===== src/rtl/load_store_unit.sv =====
// Multi-cycle load/store unit: decodes MIPS memory control codes, checks alignment and
// drives a big-endian word-wide req/ack memory port, with read-modify-write for sb/sh.
module load_store_unit #(
    parameter int ADDR_WIDTH = 32
) (
    input  logic                  clk,
    input  logic                  reset,
    input  logic                  start,
    input  logic [2:0]            MemRead,
    input  logic [1:0]            MemWrite,
    input  logic [ADDR_WIDTH-1:0] addr,
    input  logic [31:0]           wdata,
    output logic [31:0]           rdata,
    output logic                  busy,
    output logic                  done,
    output logic                  fault,
    output logic                  mem_req,
    output logic                  mem_we,
    output logic [ADDR_WIDTH-1:0] mem_addr,
    output logic [31:0]           mem_wdata,
    input  logic [31:0]           mem_rdata,
    input  logic                  mem_ack
);

    localparam logic [2:0] MR_LW  = 3'b001;
    localparam logic [2:0] MR_LH  = 3'b010;
    localparam logic [2:0] MR_LHU = 3'b011;
    localparam logic [2:0] MR_LB  = 3'b100;
    localparam logic [2:0] MR_LBU = 3'b101;
    localparam logic [1:0] MW_SW  = 2'b01;
    localparam logic [1:0] MW_SH  = 2'b10;

    typedef enum logic [2:0] {
        S_IDLE, S_RD, S_WR, S_RMW_RD, S_RMW_WR, S_DONE, S_FAULT
    } state_t;

    state_t                  state_q, state_d;
    logic [2:0]              mr_q, mr_d;
    logic [1:0]              offs_q, offs_d;
    logic                    half_q, half_d;
    logic [15:0]             wdata_q, wdata_d;
    logic [31:0]             rdata_q, rdata_d;
    logic                    mem_req_q, mem_req_d;
    logic                    mem_we_q, mem_we_d;
    logic [ADDR_WIDTH-1:0]   mem_addr_q, mem_addr_d;
    logic [31:0]             mem_wdata_q, mem_wdata_d;
    logic                    req_valid;
    logic                    req_bad;

    // Big-endian lane select: byte offset 0 is the most significant byte.
    function automatic logic [31:0] load_extend(input logic [31:0] word, input logic [2:0] op,
                                                input logic [1:0] offs);
        logic [7:0]  b;
        logic [15:0] h;
        logic [31:0] r;
        case (offs)
            2'd0:    b = word[31:24];
            2'd1:    b = word[23:16];
            2'd2:    b = word[15:8];
            default: b = word[7:0];
        endcase
        h = offs[1] ? word[15:0] : word[31:16];
        case (op)
            MR_LH:   r = {{16{h[15]}}, h};
            MR_LHU:  r = {16'h0000, h};
            MR_LB:   r = {{24{b[7]}}, b};
            MR_LBU:  r = {24'h000000, b};
            default: r = word;
        endcase
        return r;
    endfunction

    function automatic logic [31:0] merge_lane(input logic [31:0] word, input logic [15:0] wd,
                                               input logic is_half, input logic [1:0] offs);
        logic [31:0] w;
        w = word;
        if (is_half) begin
            if (offs[1]) w[15:0] = wd;
            else         w[31:16] = wd;
        end else begin
            case (offs)
                2'd0:    w[31:24] = wd[7:0];
                2'd1:    w[23:16] = wd[7:0];
                2'd2:    w[15:8]  = wd[7:0];
                default: w[7:0]   = wd[7:0];
            endcase
        end
        return w;
    endfunction

    assign req_valid = start && ((MemRead != 3'b000) || (MemWrite != 2'b00));
    assign req_bad   = ((MemRead != 3'b000) && (MemWrite != 2'b00))
                    || (MemRead[2:1] == 2'b11)
                    || (((MemRead == MR_LW) || (MemWrite == MW_SW)) && (addr[1:0] != 2'b00))
                    || (((MemRead == MR_LH) || (MemRead == MR_LHU) || (MemWrite == MW_SH)) && addr[0]);

    always_ff @(posedge clk) begin
        if (!reset) begin
            state_q     <= S_IDLE;
            mr_q        <= 3'b000;
            offs_q      <= 2'b00;
            half_q      <= 1'b0;
            wdata_q     <= 16'h0000;
            rdata_q     <= 32'h0000_0000;
            mem_req_q   <= 1'b0;
            mem_we_q    <= 1'b0;
            mem_addr_q  <= '0;
            mem_wdata_q <= 32'h0000_0000;
        end else begin
            state_q     <= state_d;
            mr_q        <= mr_d;
            offs_q      <= offs_d;
            half_q      <= half_d;
            wdata_q     <= wdata_d;
            rdata_q     <= rdata_d;
            mem_req_q   <= mem_req_d;
            mem_we_q    <= mem_we_d;
            mem_addr_q  <= mem_addr_d;
            mem_wdata_q <= mem_wdata_d;
        end
    end

    always_comb begin
        state_d     = state_q;
        mr_d        = mr_q;
        offs_d      = offs_q;
        half_d      = half_q;
        wdata_d     = wdata_q;
        rdata_d     = rdata_q;
        mem_req_d   = mem_req_q;
        mem_we_d    = mem_we_q;
        mem_addr_d  = mem_addr_q;
        mem_wdata_d = mem_wdata_q;
        case (state_q)
            S_IDLE: begin
                if (req_valid) begin
                    mr_d       = MemRead;
                    offs_d     = addr[1:0];
                    half_d     = (MemWrite == MW_SH);
                    wdata_d    = wdata[15:0];
                    mem_addr_d = {addr[ADDR_WIDTH-1:2], 2'b00};
                    if (req_bad) begin
                        state_d = S_FAULT;
                    end else if (MemRead != 3'b000) begin
                        state_d   = S_RD;
                        mem_req_d = 1'b1;
                        mem_we_d  = 1'b0;
                    end else if (MemWrite == MW_SW) begin
                        state_d     = S_WR;
                        mem_req_d   = 1'b1;
                        mem_we_d    = 1'b1;
                        mem_wdata_d = wdata;
                    end else begin
                        state_d   = S_RMW_RD;
                        mem_req_d = 1'b1;
                        mem_we_d  = 1'b0;
                    end
                end
            end
            S_RD: begin
                if (mem_ack) begin
                    rdata_d   = load_extend(mem_rdata, mr_q, offs_q);
                    mem_req_d = 1'b0;
                    state_d   = S_DONE;
                end
            end
            // Request stays high across the read-to-write turnaround.
            S_RMW_RD: begin
                if (mem_ack) begin
                    mem_wdata_d = merge_lane(mem_rdata, wdata_q, half_q, offs_q);
                    mem_we_d    = 1'b1;
                    state_d     = S_RMW_WR;
                end
            end
            S_WR, S_RMW_WR: begin
                if (mem_ack) begin
                    mem_req_d = 1'b0;
                    state_d   = S_DONE;
                end
            end
            default: state_d = S_IDLE;
        endcase
    end

    assign busy      = (state_q != S_IDLE);
    assign done      = (state_q == S_DONE) || (state_q == S_FAULT);
    assign fault     = (state_q == S_FAULT);
    assign rdata     = rdata_q;
    assign mem_req   = mem_req_q;
    assign mem_we    = mem_we_q;
    assign mem_addr  = mem_addr_q;
    assign mem_wdata = mem_wdata_q;

endmodule


===== config.mk =====
export PLATFORM = asap7
export DESIGN_NAME = load_store_unit
export DESIGN_NICKNAME = d
export VERILOG_FILES = /design/src/rtl/load_store_unit.sv
export SDC_FILE = /design/constraint.sdc
export NUM_CORES = 1
export LEC_CHECK = 0
export ABC_AREA = 1
export BUFFER_PORTS_ARGS = -buffer_cell BUFx2_ASAP7_75t_R
export CAP_MARGIN = 20
export CORE_MARGIN = 1
export CORE_UTILIZATION = 45
export CORNER = BC
export DETAILED_ROUTE_END_ITERATION = 12
export PLACE_DENSITY = 0.79
export SYNTH_ARGS = -nofsm -noshare
export SYNTH_HDL_FRONTEND = slang
export SYNTH_SLANG_ARGS = --single-unit

===== constraint.sdc =====
# times in ps, capacitances in fF
create_clock -name clk -period 195 [get_ports clk]
set_clock_uncertainty 20 [all_clocks]
set_input_delay 9.75 -clock clk [delete_from_list [all_inputs] [get_ports clk]]
set_output_delay 9.75 -clock clk [all_outputs]
set_load 5 [all_outputs]

# Word level (Yosys, flattened, before mapping)
# Cells that the tools add are included.
[word_totals]
regBits = 121
latchBits = 0
ram_bits = 0
mem_bits_ro = 0
in_bits = 105
word_cells = 95
mem_count = 0
[op_classes]
n_addsub = 0
n_mul = 0
n_div = 0
order_cmp = 0
n_eq_ne = 24
shifts = 0
mux = 33
bitwise_logic = 0
n_reduce_logical = 28
[ops]
columns = ["cell", "count"]
rows = [
  ["two-way mux 32 bit", 6],
  ["case mux 32 bit (4 select lines)", 1],
  ["case mux 32 bit (2 select lines)", 1],
  ["two-way mux 16 bit", 3],
  ["two-way mux 8 bit", 4],
  ["case mux 8 bit (3 select lines)", 1],
  ["equality test 3 x 2 -> 1 bit (second input constant)", 6],
  ["equality test 3 bit (second input constant)", 5],
  ["two-way mux 3 bit", 4],
  ["!= test 2 bit (second input constant)", 5],
  ["two-way mux 1 bit", 9],
  ["case mux 3 bit (3 select lines)", 1],
  ["logical OR 1 bit", 8],
  ["AND reduction 4 bit", 2],
  ["nonzero test 2 bit", 4],
  ["equality test 2 bit (second input constant)", 3],
  ["equality test 3 x 1 -> 1 bit (second input constant)", 2],
  ["AND reduction 6 bit", 1],
  ["nonzero test 3 bit", 2],
  ["OR reduction 3 bit", 2],
  ["equality test 2 x 1 -> 1 bit (second input constant)", 2],
  ["logical AND 1 bit", 4],
  ["case mux 1 bit (2 select lines)", 2],
  ["AND reduction 2 bit", 2],
  ["5 further kinds", 5],
]

# Depth between registers and ports, before layout
# Gate-level depths: netlist (run 1).
[logic_depth]
depth_word = 8
mapped_depth = 11

# Least setup slack after synthesis (run 1)
# OpenSTA, ideal clock, no wires.
[synth_timing]
path_type = "register to register"
startpoint = "register state_q[0]"
endpoint = "register wdata_q[6]"
arrival_time_ps = 195.7
path_slack_ps = -30.8
path_stages_with_launch = 10
n_path_buf = 3
synth_period_minus_slack_ps = 225.8
cell_sequence = "DFFHQNx1 > NAND2x2 > NOR2x2 > INVx4 > OR2x2 > BUFx6f > BUFx12f > BUFx12f > NAND2x1 > OA211x2"
[synth_between]
elab_chain_cells = 2
[synth_rtl]
columns = ["item", "line_no", "rtl"]
rows = [
  ["from (decl)", "37", "state_t state_q, state_d;"],
  ["from (signal assigned)", "110", "state_q <= state_d;"],
  ["zero test 3 bit", "134", "case (state_q)"],
  ["AND reduction 2 bit (no line)", "n/a", ""],
  ["to (signal assigned)", "114", "wdata_q <= wdata_d;"],
  ["to (decl)", "41", "logic [15:0] wdata_q, wdata_d;"],
]
# No other way between the ends.
# A chain may end at the register's enable or synchronous reset.

# Final worst setup path (run 1)
[layout_timing]
startpoint = "register state_q[1]"
endpoint = "register mem_wdata_q[2] (netlist: mem_wdata[2])"
[layout_between]
elab_chain_cells = 3
elab_cells_between_ends = 10
[layout_rtl]
columns = ["item", "line_no", "rtl"]
rows = [
  ["equality test 3 x 2 -> 1 bit or zero test 3 bit (tied branches)", "134", ""],
  ["!= test 2 bit (no line) or nonzero test 2 bit (tied branches)", "n/a", ""],
  ["AND reduction 6 bit (no line)", "n/a", ""],
  ["to (signal assigned)", "119", "mem_wdata_q <= mem_wdata_d;"],
  ["to (decl)", "46", "logic [31:0] mem_wdata_q, mem_wdata_d;"],
]
# Parallel ways exist; a longest one is shown, timed or not.

==> flow_summary.json, run 1 <==
{
  "vias": 12517,
  "hold_viol": 2,
  "syn_avg_cell_area_um2": 0.1206,
  "worstPathMaxFanout": 32,
  "tightestPinTransition_ps": 100.7,
  "power.density_mw_per_mm2": 33310,
  "drtIter0Drc": 216,
  "synthesis.area_um2": 116.3,
  "clk_latency_ps": 63,
  "coreArea_um2": 255.5,
  "rsz0062_at_grt": "true",
  "holdWs_ps": -1.125,
  "yosysTopAreaCellShare_pct": 30.34,
  "violations": "hold timing, setup timing",
  "path_clk_slew_ps": 12,
  "ctsRootBufferMaster": "BUFx4",
  "drive_gt1_share_pct": 58.36,
  "start_util_pct": 45.51,
  "cp.required_ps": 233,
  "dp_cells": 1309,
  "ir_worst_vdd_mv": 12.50,
  "cp-start-kind": "register",
  "synth_seq_area_share_pct": 30.34,
  "cts_sinks": 121,
  "ant_nets": 0,
  "hp-start": "wdata[21]",
  "pwr-share-seq_pct": 24.1,
  "synth_warnings": 1,
  "grt_max_degree": 62,
  "drt_wl_total_um": 4238,
  "grt_use_m4_pct": 4.637,
  "reg2reg_slack_ps": -44,
  "first_global_vias": 10575,
  "crit_type": "reg2reg",
  "cts_tree": "done",
  "m2_usage_pct": 27.39,
  "gr-total-overflow": 0,
  "holdPathEnd": "mem_wdata[21]$_SDFFE_PN0P_",
  "slew_headroom_pct": 68.55,
  "timing.final.ws_setup_ps": -43.70,
  "placed_cell_area_um2": 139.3,
  "hpwl_um": 2353,
  "first_pass_iters": 4,
  "combPwrFrac_pct": 55.1,
  "cp-end-kind": "register",
  "hold_depth": 8,
  "antenna-diode-count": 0,
  "grt_pass1_wl_um": 5461,
  "swShare_pct": 39.53,
  "cts_max_path_buffers": 2,
  "reg2reg_to": "mem_wdata[2]$_SDFFE_PN0P_",
  "yosys-top-cells-area": "DFFHQNx1, AOI21x1, OAI21x1, NOR2x1, AO21x1",
  "m3_usage_pct": 28.02,
  "leakage_nw": 122.2,
  "cts_max_level": 4,
  "num_rows": 59,
  "viasPerCell": 6.893,
  "min_period_ps": 238.7,
  "status": "complete, but fails checks",
  "setup_viol": 114,
  "maxCapViolCount": 0,
  "busiest_layer": "M3",
  "fin_area_um2": 183.7,
  "syn_inst": 964,
  "dp_slack_ps": -28.83,
  "ys_ff_latch": 121,
  "io-pin-count": 206,
  "synthDistinctLibCells": 30,
  "final_max_slew_viol_count": 0,
  "power.share.clock_pct": 20.8,
  "die_h_um": 18.07,
  "synth_top_cell_by_area": "DFFHQNx1",
  "grtUsageTotal_pct": 13.23,
  "clock.fmax_ghz": 4.189,
  "place_congestion": 0.5789,
  "stdcell_count": 1816,
  "chipWidth_um": 18.07,
  "drc": 0,
  "hp-class": "in2reg",
  "p_switching_mw": 2.418,
  "wl_per_cell_um": 2.334,
  "r2r_cells": 7,
  "regToRegStartpoint": "state_q[1]$_SDFFE_PN0P_",
  "port_buffers": 203,
  "utilization_pct": 71.89,
  "cell_internal_pwr_mw": 3.699,
  "layout.nets": 1790,
  "numCtsBuffers": 17,
  "worstPathArrival_ps": 277,
  "synthToLayoutAreaGrowth_pct": 57.96,
  "fin_crit_sh_pct": 122.4,
  "design.die.area_um2": 326.7
}
-- power groups by stage --
stage | clock, mW | sequential [mW] | combinational [mW]
finish | 1.27 | 1.48 | 3.37
global route | 1.30 | 1.48 | 3.46
CTS | 1.26 | 1.46 | 3.05
detailed placement | 0 | 1.49 | 2.75
global placement | 0 | 1.49 | 2.73
floorplan | 0 | 1.45 | 2.19
-- synth_stat cells --
cell type  number
OAI21x1        72
NAND2x2         2
AOI22x1         4
TIELOx1         1
BUFx4f          2
OR2x2           2
AOI211x1        2
INVx1         147
OA211x2        55
INVx4           1
AND3x1          3
NOR3x1          2
INVx3           2
AND2x2         25
AND4x1          1
INVx2           3
NAND3x1        34
DFFHQNx1      121
NAND2x1        75
AOI221x1       27
BUFx6f          6
BUFx2          46
BUFx12f         2
OA21x2         62
NOR2x1         76
AO21x1         75
BUFx3          22
OAI22x1         1
NOR2x2          2
AOI21x1        91
-- final cells by class --
class / instances / area, um^2
clock inverters: 5 / 0.4374
multi-input cells: 611 / 68.18
inverters: 153 / 6.969
repair buffers: 779 / 63.53
well taps: 118 / 3.441
fillers: 993 / 71.82
tie cells: 2 / 0.08748
flip-flops and latches: 121 / 35.34
clock buffers: 27 / 5.686
-- cell usage in the layout (no fill, tap or decap), types with 24 or more instances in the layout --
cell | Yosys | final
AOI21x1 | 91 | 91
NOR2x1 | 76 | 71
OA211x2 | 55 | 55
AO21x1 | 75 | 72
DFFHQNx1 | 121 | 117
BUFx2 | 46 | 642
OAI21x1 | 72 | 72
OA21x2 | 62 | 62
NAND2x1 | 75 | 71
AND2x2 | 25 | 24
BUFx3 | 22 | 75
INVx1 | 147 | 139
BUFx6f | 6 | 50
NAND3x1 | 34 | 33
AOI221x1 | 27 | 27
-- worst max path at each step --
| stage | from | endpoint | depth (start not counted) |
|---|---|---|---|
| 3_3_place_gp | state_q[1]$_SDFFE_PN0P_ | mem_we$_SDFFE_PN0P_ | 9 |
| 6_report | state_q[1]$_SDFFE_PN0P_ | mem_wdata[2]$_SDFFE_PN0P_ | 7 |
| 3_5_place_dp | state_q[1]$_SDFFE_PN0P_ | mem_we$_SDFFE_PN0P_ | 9 |
| 4_1_cts | state_q[0]$_SDFFE_PN0P_ | done | 5 |
| 2_1_floorplan | state_q[0]$_SDFFE_PN0P_ | wdata_q[6]$_SDFFE_PN0P_ | 9 |
| 5_1_grt | state_q[1]$_SDFFE_PN0P_ | mem_wdata[29]$_SDFFE_PN0P_ | 7 |
-- state kept, by name (all words and copies together) (netlist names) --
signal,count
half_q,1
mem_addr,30
mem_req,1
mem_wdata,32
mem_we,1
mr_q,3
offs_q,2
rdata,32
state_q,3
wdata_q,16
-- logic make-up (layout without fill, tap and decap cells) --
group	Yosys count	after routing	synth area share, %
buf+inv	231	964	11.82
simple gates	222	222	19.17
other cells	1	2	0.03762
compound gates	389	389	38.62
flops	121	121	30.34
-- per-stage QoR --
step,TNS (ps),power (mW),hold WS [ps]
6_report,-2093,6.118,-1.125
4_1_cts,-1480,5.778,-30.16
5_1_grt,-2448,6.235,-0.08196
2_1_floorplan,-2084,3.639,-8.110
3_3_place_gp,-1756,4.219,12.08
3_5_place_dp,-2058,4.242,12.27
-- what timing repair did --
| item | CTS | global route |
|---|---|---|
| gates cloned | 7 | 4 |
| setup endpoints to repair | 118 | 124 |
| pin swaps | 11 | 26 |
| hold buffers | 272 | 169 |
| setup buffers | 10 | 15 |
| gates resized for setup | 31 | 41 |
| endpoints found under the hold margin | 121 | 84 |
-- worst max-delay path, stage by stage, from the launching register on --
cell,delay (ps)
DFFHQNx2,48
NOR2x2,14
NAND2x2,14
INVx2,11
AO21x1,28
BUFx24,27
NAND3x1,31
AOI21x1,9
-- metal layers --
layer  vias up  wire (um)
M1        4655          -
M5           8        252
M4         222        523
M6           2          2
M3        1080       2185
M7           -          3
M2        6550       1270
(Power assumes the default switching activity.)
==> run 2, diff against run 1 <==
--- a/config.mk
+++ b/config.mk
@@ -9,10 +9,10 @@
 export BUFFER_PORTS_ARGS = -buffer_cell BUFx2_ASAP7_75t_R
 export CAP_MARGIN = 20
 export CORE_MARGIN = 1
-export CORE_UTILIZATION = 45
+export CORE_UTILIZATION = 50
 export CORNER = BC
 export DETAILED_ROUTE_END_ITERATION = 12
-export PLACE_DENSITY = 0.79
+export PLACE_DENSITY = 0.85
 export SYNTH_ARGS = -nofsm -noshare
 export SYNTH_HDL_FRONTEND = slang
 export SYNTH_SLANG_ARGS = --single-unit
==> flow_summary.json, run 2 (synthesized netlist as in run 1, its figures left out) <==
{
  "status": "complete, but fails checks",
  "violations": "hold timing, setup timing",
  "io-pin-count": 206,
  "leakage_nw": 122.2,
  "grt_max_degree": 62,
  "ant_nets": 0,
  "cts_sinks": 121,
  "min_period_ps": 227.6,
  "worstPathArrival_ps": 260,
  "clk_latency_ps": 64,
  "place_congestion": 0.6144,
  "swShare_pct": 41.37,
  "start_util_pct": 50.68,
  "utilization_pct": 80.05,
  "path_cells": "NOR2x2, NAND2x2, BUFx6f, INVx6, BUFx16f, NOR2x1, AOI21x1, NAND3x2, AOI21x1",
  "viasPerCell": 7.223,
  "hpwl_um": 2348,
  "grt_pass1_wl_um": 5772,
  "vias": 12965,
  "drtIter0Drc": 259,
  "reg2reg_slack_ps": -33,
  "ir_worst_vdd_mv": 12.97,
  "ctsRootBufferMaster": "BUFx4",
  "holdWs_ps": -2.307,
  "reg2reg_to": "mem_wdata[11]$_SDFFE_PN0P_",
  "cp-start-kind": "register",
  "path_depth": 9,
  "power.density_mw_per_mm2": 33160,
  "coreArea_um2": 229.4,
  "combPwrFrac_pct": 55.0,
  "die_h_um": 17.25,
  "report.power.total_mw": 6.090,
  "cp-startpoint": "state_q[1]$_SDFFE_PN0P_",
  "tightestPinTransition_ps": 87.64,
  "cell_internal_pwr_mw": 3.571,
  "crit_family": "flip-flops",
  "hp-class": "in2reg",
  "crit_end": "mem_wdata[11]$_SDFFE_PN0P_",
  "worstPathMaxFanout": 27,
  "dp_slack_ps": -31.10,
  "wl_per_cell_um": 2.575,
  "maxCapViolCount": 0,
  "numCtsBuffers": 17,
  "fin_tns_setup_ps": -2305,
  "antenna-diode-count": 0,
  "first_global_vias": 11050,
  "fin_crit_sh_pct": 116.7,
  "hold_depth": 8,
  "port_buffers": 203,
  "rsz0062_at_grt": "true",
  "cts_max_level": 4,
  "cp.required_ps": 228,
  "path_clk_slew_ps": 12,
  "setup_viol": 124,
  "cp_num_buf_inv": 3,
  "slowest_stage": "DFFHQNx2",
  "cts_tree": "done",
  "design.die.area_um2": 297.5,
  "num_rows": 56,
  "slowest_delay_ps": 54,
  "cp-end-kind": "register",
  "final_max_slew_viol_count": 0,
  "pwr-share-seq_pct": 24.5,
  "slew_headroom_pct": 72.61,
  "cts_max_path_buffers": 2,
  "stdcell_count": 1795,
  "chipWidth_um": 17.25,
  "dp_cells": 1298,
  "final_cell_mix": "BUFx2, INVx1, DFFHQNx1, AOI21x1, NAND2x1",
  "drive_gt1_share_pct": 58.23,
  "clock.fmax_ghz": 4.395,
  "regToRegStartpoint": "state_q[1]$_SDFFE_PN0P_",
  "synthToLayoutAreaGrowth_pct": 57.94,
  "power.share.clock_pct": 20.6,
  "mostFrequentLayoutCell": "BUFx2",
  "drc": 0,
  "nFillCells": 816,
  "grtUsageTotal_pct": 15.26,
  "gr-total-overflow": 0,
  "drt_wl_total_um": 4623,
  "crit_path_frequent_cell": "AOI21x1",
  "crit_type": "reg2reg",
  "r2r_cells": 9,
  "timing.final.ws_setup_ps": -32.55,
  "hold_viol": 4,
  "layout.nets": 1776,
  "p_switching_mw": 2.520,
  "first_pass_iters": 4
}
==> run 2: worst min-delay path: cells and delay by family <==
kind / cells / cell delay [ps]
AO/OA/AOI/OAI: 2 / 14
AND/OR/NAND/NOR: 2 / 21
buffers and inverters: 4 / 47
==> run 2: through the flow <==
step / area (um^2) / hold slack (ps)
after floorplan: 117.0 / -8.110
after global placement: 138.5 / 12.09
after detailed placement: 138.5 / 12.24
after CTS: 168.4 / -31.21
after global routing: 183.7 / 0.3960
final: 183.7 / -2.307
==> run 2: worst min path at each step <==
stage	startpoint	to	slack, ps
CTS	addr[12]	mem_addr[12]$_SDFFE_PN0P_	-31
floorplan	mem_rdata[0]	rdata[0]$_SDFFE_PN0P_	-8
finish	wdata[19]	mem_wdata[19]$_SDFFE_PN0P_	-2
detailed placement	addr[15]	mem_addr[15]$_SDFFE_PN0P_	12
global placement	addr[19]	mem_addr[19]$_SDFFE_PN0P_	12
global route	wdata[23]	mem_wdata[23]$_SDFFE_PN0P_	0.4
==> run 2: power groups by stage <==
stage | registers, mW | logic [mW] | clock network, mW
after floorplan | 1.45 | 2.19 | 0
after global placement | 1.49 | 2.66 | 0
after detailed placement | 1.49 | 2.69 | 0
after CTS | 1.46 | 3.00 | 1.23
after global routing | 1.49 | 3.40 | 1.27
final | 1.49 | 3.35 | 1.25
==> run 2: repair_timing <==
item                                    CTS  global route
hold buffers                            271           169
gates cloned                              6             6
setup buffers                             9             7
resized for setup                        49            37
endpoints found under the hold margin   121            80
pin swaps                                10            22
endpoints found under the setup margin  107           123
==> run 2: layout make-up <==
cell class              count  area (um^2)  share of cell area, %
tie cells                   2      0.08748                0.04763
clock inverters             9        1.064                 0.5795
well taps                 112        3.266                  1.778
multi-input cells         611        68.76                  37.44
repair buffers            765        63.01                  34.31
inverters                 153        7.071                  3.850
clock buffers              22        5.030                  2.739
flip-flops and latches    121        35.36                  19.25
==> run 2: metal layers <==
metal	wire (um)	vias up	part of all wire (%)	track usage, %
M1	-	4621	-	-
M2	1289	6633	28	30.30
M3	2374	1415	51	32.88
M4	624	294	13	5.425
M5	334	2	7.2	5.492
M6	0	0	0	0
M7	0	-	0	0
==> run 3, diff against run 2 <==
--- a/config.mk
+++ b/config.mk
@@ -9,10 +9,11 @@
 export BUFFER_PORTS_ARGS = -buffer_cell BUFx2_ASAP7_75t_R
 export CAP_MARGIN = 20
 export CORE_MARGIN = 1
-export CORE_UTILIZATION = 50
+export CORE_UTILIZATION = 51
 export CORNER = BC
+export CTS_BUF_LIST = BUFx4_ASAP7_75t_R
 export DETAILED_ROUTE_END_ITERATION = 12
-export PLACE_DENSITY = 0.85
+export PLACE_DENSITY = 0.87
 export SYNTH_ARGS = -nofsm -noshare
 export SYNTH_HDL_FRONTEND = slang
 export SYNTH_SLANG_ARGS = --single-unit
==> constraint.sdc (replaced) <==
# times in ps, capacitances in fF
create_clock -name clk -period 195 [get_ports clk]
set_clock_uncertainty 20 [all_clocks]
set_input_delay 29.25 -clock clk [delete_from_list [all_inputs] [get_ports clk]]
set_output_delay 29.25 -clock clk [all_outputs]
set_load 5 [all_outputs]
==> flow_summary.json, run 3 (synthesized netlist as in run 1, its figures left out) <==
{
  "design.die.area_um2": 292.4,
  "cts_sinks": 121,
  "placed_cell_area_um2": 139.6,
  "clk_latency_ps": 56,
  "cp-start-kind": "register",
  "port_buffers": 203,
  "timing.final.ws_setup_ps": -35.27,
  "numCtsBuffers": 17,
  "dp_cells": 1314,
  "grt_pass1_wl_um": 5438,
  "status": "complete, but fails checks",
  "grt_max_degree": 62,
  "leakage_nw": 108.5,
  "fin_area_um2": 164.3,
  "place_congestion": 0.5940,
  "reg2reg_slack_ps": -35,
  "vias": 11401,
  "fin_tns_setup_ps": -1823,
  "hpwl_um": 2361,
  "crit_path_frequent_cell": "AOI21x1",
  "tightestPinTransition_ps": 80.52,
  "violations": "setup timing",
  "layout.nets": 1583,
  "ir_worst_vdd_mv": 9.938,
  "die_h_um": 17.10,
  "rsz0062_at_grt": "true",
  "slew_headroom_pct": 74.84,
  "mostFrequentLayoutCell": "BUFx2",
  "hold_viol": 0,
  "path_cells": "BUFx6f, NOR2x2, NAND2x2, NOR2x1, AOI21x1, INVx2, AOI21x1, BUFx6f, NAND3x1, AOI21x1",
  "regToRegStartpoint": "state_q[0]$_SDFFE_PN0P_",
  "crit_type": "reg2reg",
  "grtUsageTotal_pct": 14.90,
  "cts_max_level": 4,
  "wl_per_cell_um": 2.307,
  "holdWs_ps": 1.646,
  "slowest_stage": "DFFHQNx2",
  "chipWidth_um": 17.10,
  "slowest_delay_ps": 48,
  "drive_gt1_share_pct": 52.15,
  "hp-class": "in2reg",
  "gr-total-overflow": 0,
  "first_global_vias": 10619,
  "stdcell_count": 1600,
  "first_pass_iters": 4,
  "final_cell_mix": "BUFx2, INVx1, DFFHQNx1, AOI21x1, BUFx3",
  "path_clk_slew_ps": 18,
  "start_util_pct": 51.97,
  "maxCapViolCount": 0,
  "viasPerCell": 7.126,
  "r2r_cells": 10,
  "io-pin-count": 206,
  "power.density_mw_per_mm2": 32180,
  "synthToLayoutAreaGrowth_pct": 41.29,
  "drtIter0Drc": 217,
  "worstPathArrival_ps": 256,
  "cts_max_path_buffers": 2,
  "hold_depth": 6,
  "min_period_ps": 230.3,
  "worstPathMaxFanout": 11,
  "num_rows": 55,
  "cp-startpoint": "state_q[0]$_SDFFE_PN0P_",
  "nFillCells": 888,
  "ctsRootBufferMaster": "BUFx4",
  "final_max_slew_viol_count": 0,
  "drt_wl_total_um": 3691,
  "utilization_pct": 73.43,
  "setup_viol": 124,
  "clock.fmax_ghz": 4.343,
  "coreArea_um2": 223.7,
  "ant_nets": 0,
  "cts_tree": "done",
  "cp.required_ps": 220,
  "hp-start": "wdata[21]",
  "antenna-diode-count": 0,
  "fin_crit_sh_pct": 118.1,
  "drc": 0,
  "cp-end-kind": "register"
}
-- run 3: cell type report --
cell class | count | area (um^2) | share of cell area, %
clock buffers | 18 | 1.837 | 1.118
clock inverters | 13 | 1.006 | 0.6124
inverters | 153 | 7.028 | 4.278
multi-input cells | 611 | 67.69 | 41.21
flip-flops and latches | 121 | 35.34 | 21.51
well taps | 110 | 3.208 | 1.952
tie cells | 2 | 0.08748 | 0.05325
repair buffers | 572 | 48.08 | 29.27
-- run 3: per-stage QoR --
step | worst slack, ps | total power [mW]
final | -35.27 | 5.288
after global routing | -40.07 | 5.408
after CTS | -29.30 | 5.105
after detailed placement | -27.31 | 4.225
after global placement | -24.50 | 4.193
after floorplan | -27.34 | 3.639
-- run 3: final timing paths --
| path | endpoint |
|---|---|
| worst min-delay path | mem_wdata[21]$_SDFFE_PN0P_ |
| worst max-delay path | mem_wdata[5]$_SDFFE_PN0P_ |
| worst min register to register | rdata[31]$_SDFFE_PN0P_ |
| worst max register to register | mem_wdata[5]$_SDFFE_PN0P_ |
-- run 3: repair_timing --
action	CTS	global route
pin swaps	13	13
gates resized for setup	55	24
setup buffers	10	4
hold buffers	226	7
hold endpoints to repair	115	7
setup endpoints to repair	118	124
gates cloned	6	4
-- run 3: critical path: cells and delay by family, from the launching register on --
kind	cells	cell delay, ps
DFF	1	48
and+or+nand+nor	4	44
buffers and inverters	3	48
AOI/OAI and AO/OA	3	48
-- run 3: per-layer routing --
metal | GRT usage (%) | vias to the layer above | routed length (um)
M1 | - | 4241 | -
M2 | 31.54 | 5850 | 1139
M3 | 31.21 | 1116 | 1850
M4 | 5.062 | 192 | 524
M5 | 4.607 | 2 | 177
M6 | 0 | 0 | 0
M7 | 0 | - | 0
-- run 3: report_power, final --
part | leakage [nW] | switching, mW | total (mW) | internal [mW]
combinational | 86.5 | 1.71 | 3.17 | 1.46
clock | 2.07 | 0.400 | 0.653 | 0.252
sequential | 19.9 | 0.186 | 1.46 | 1.28
total | 109 | 2.30 | 5.29 | 2.99
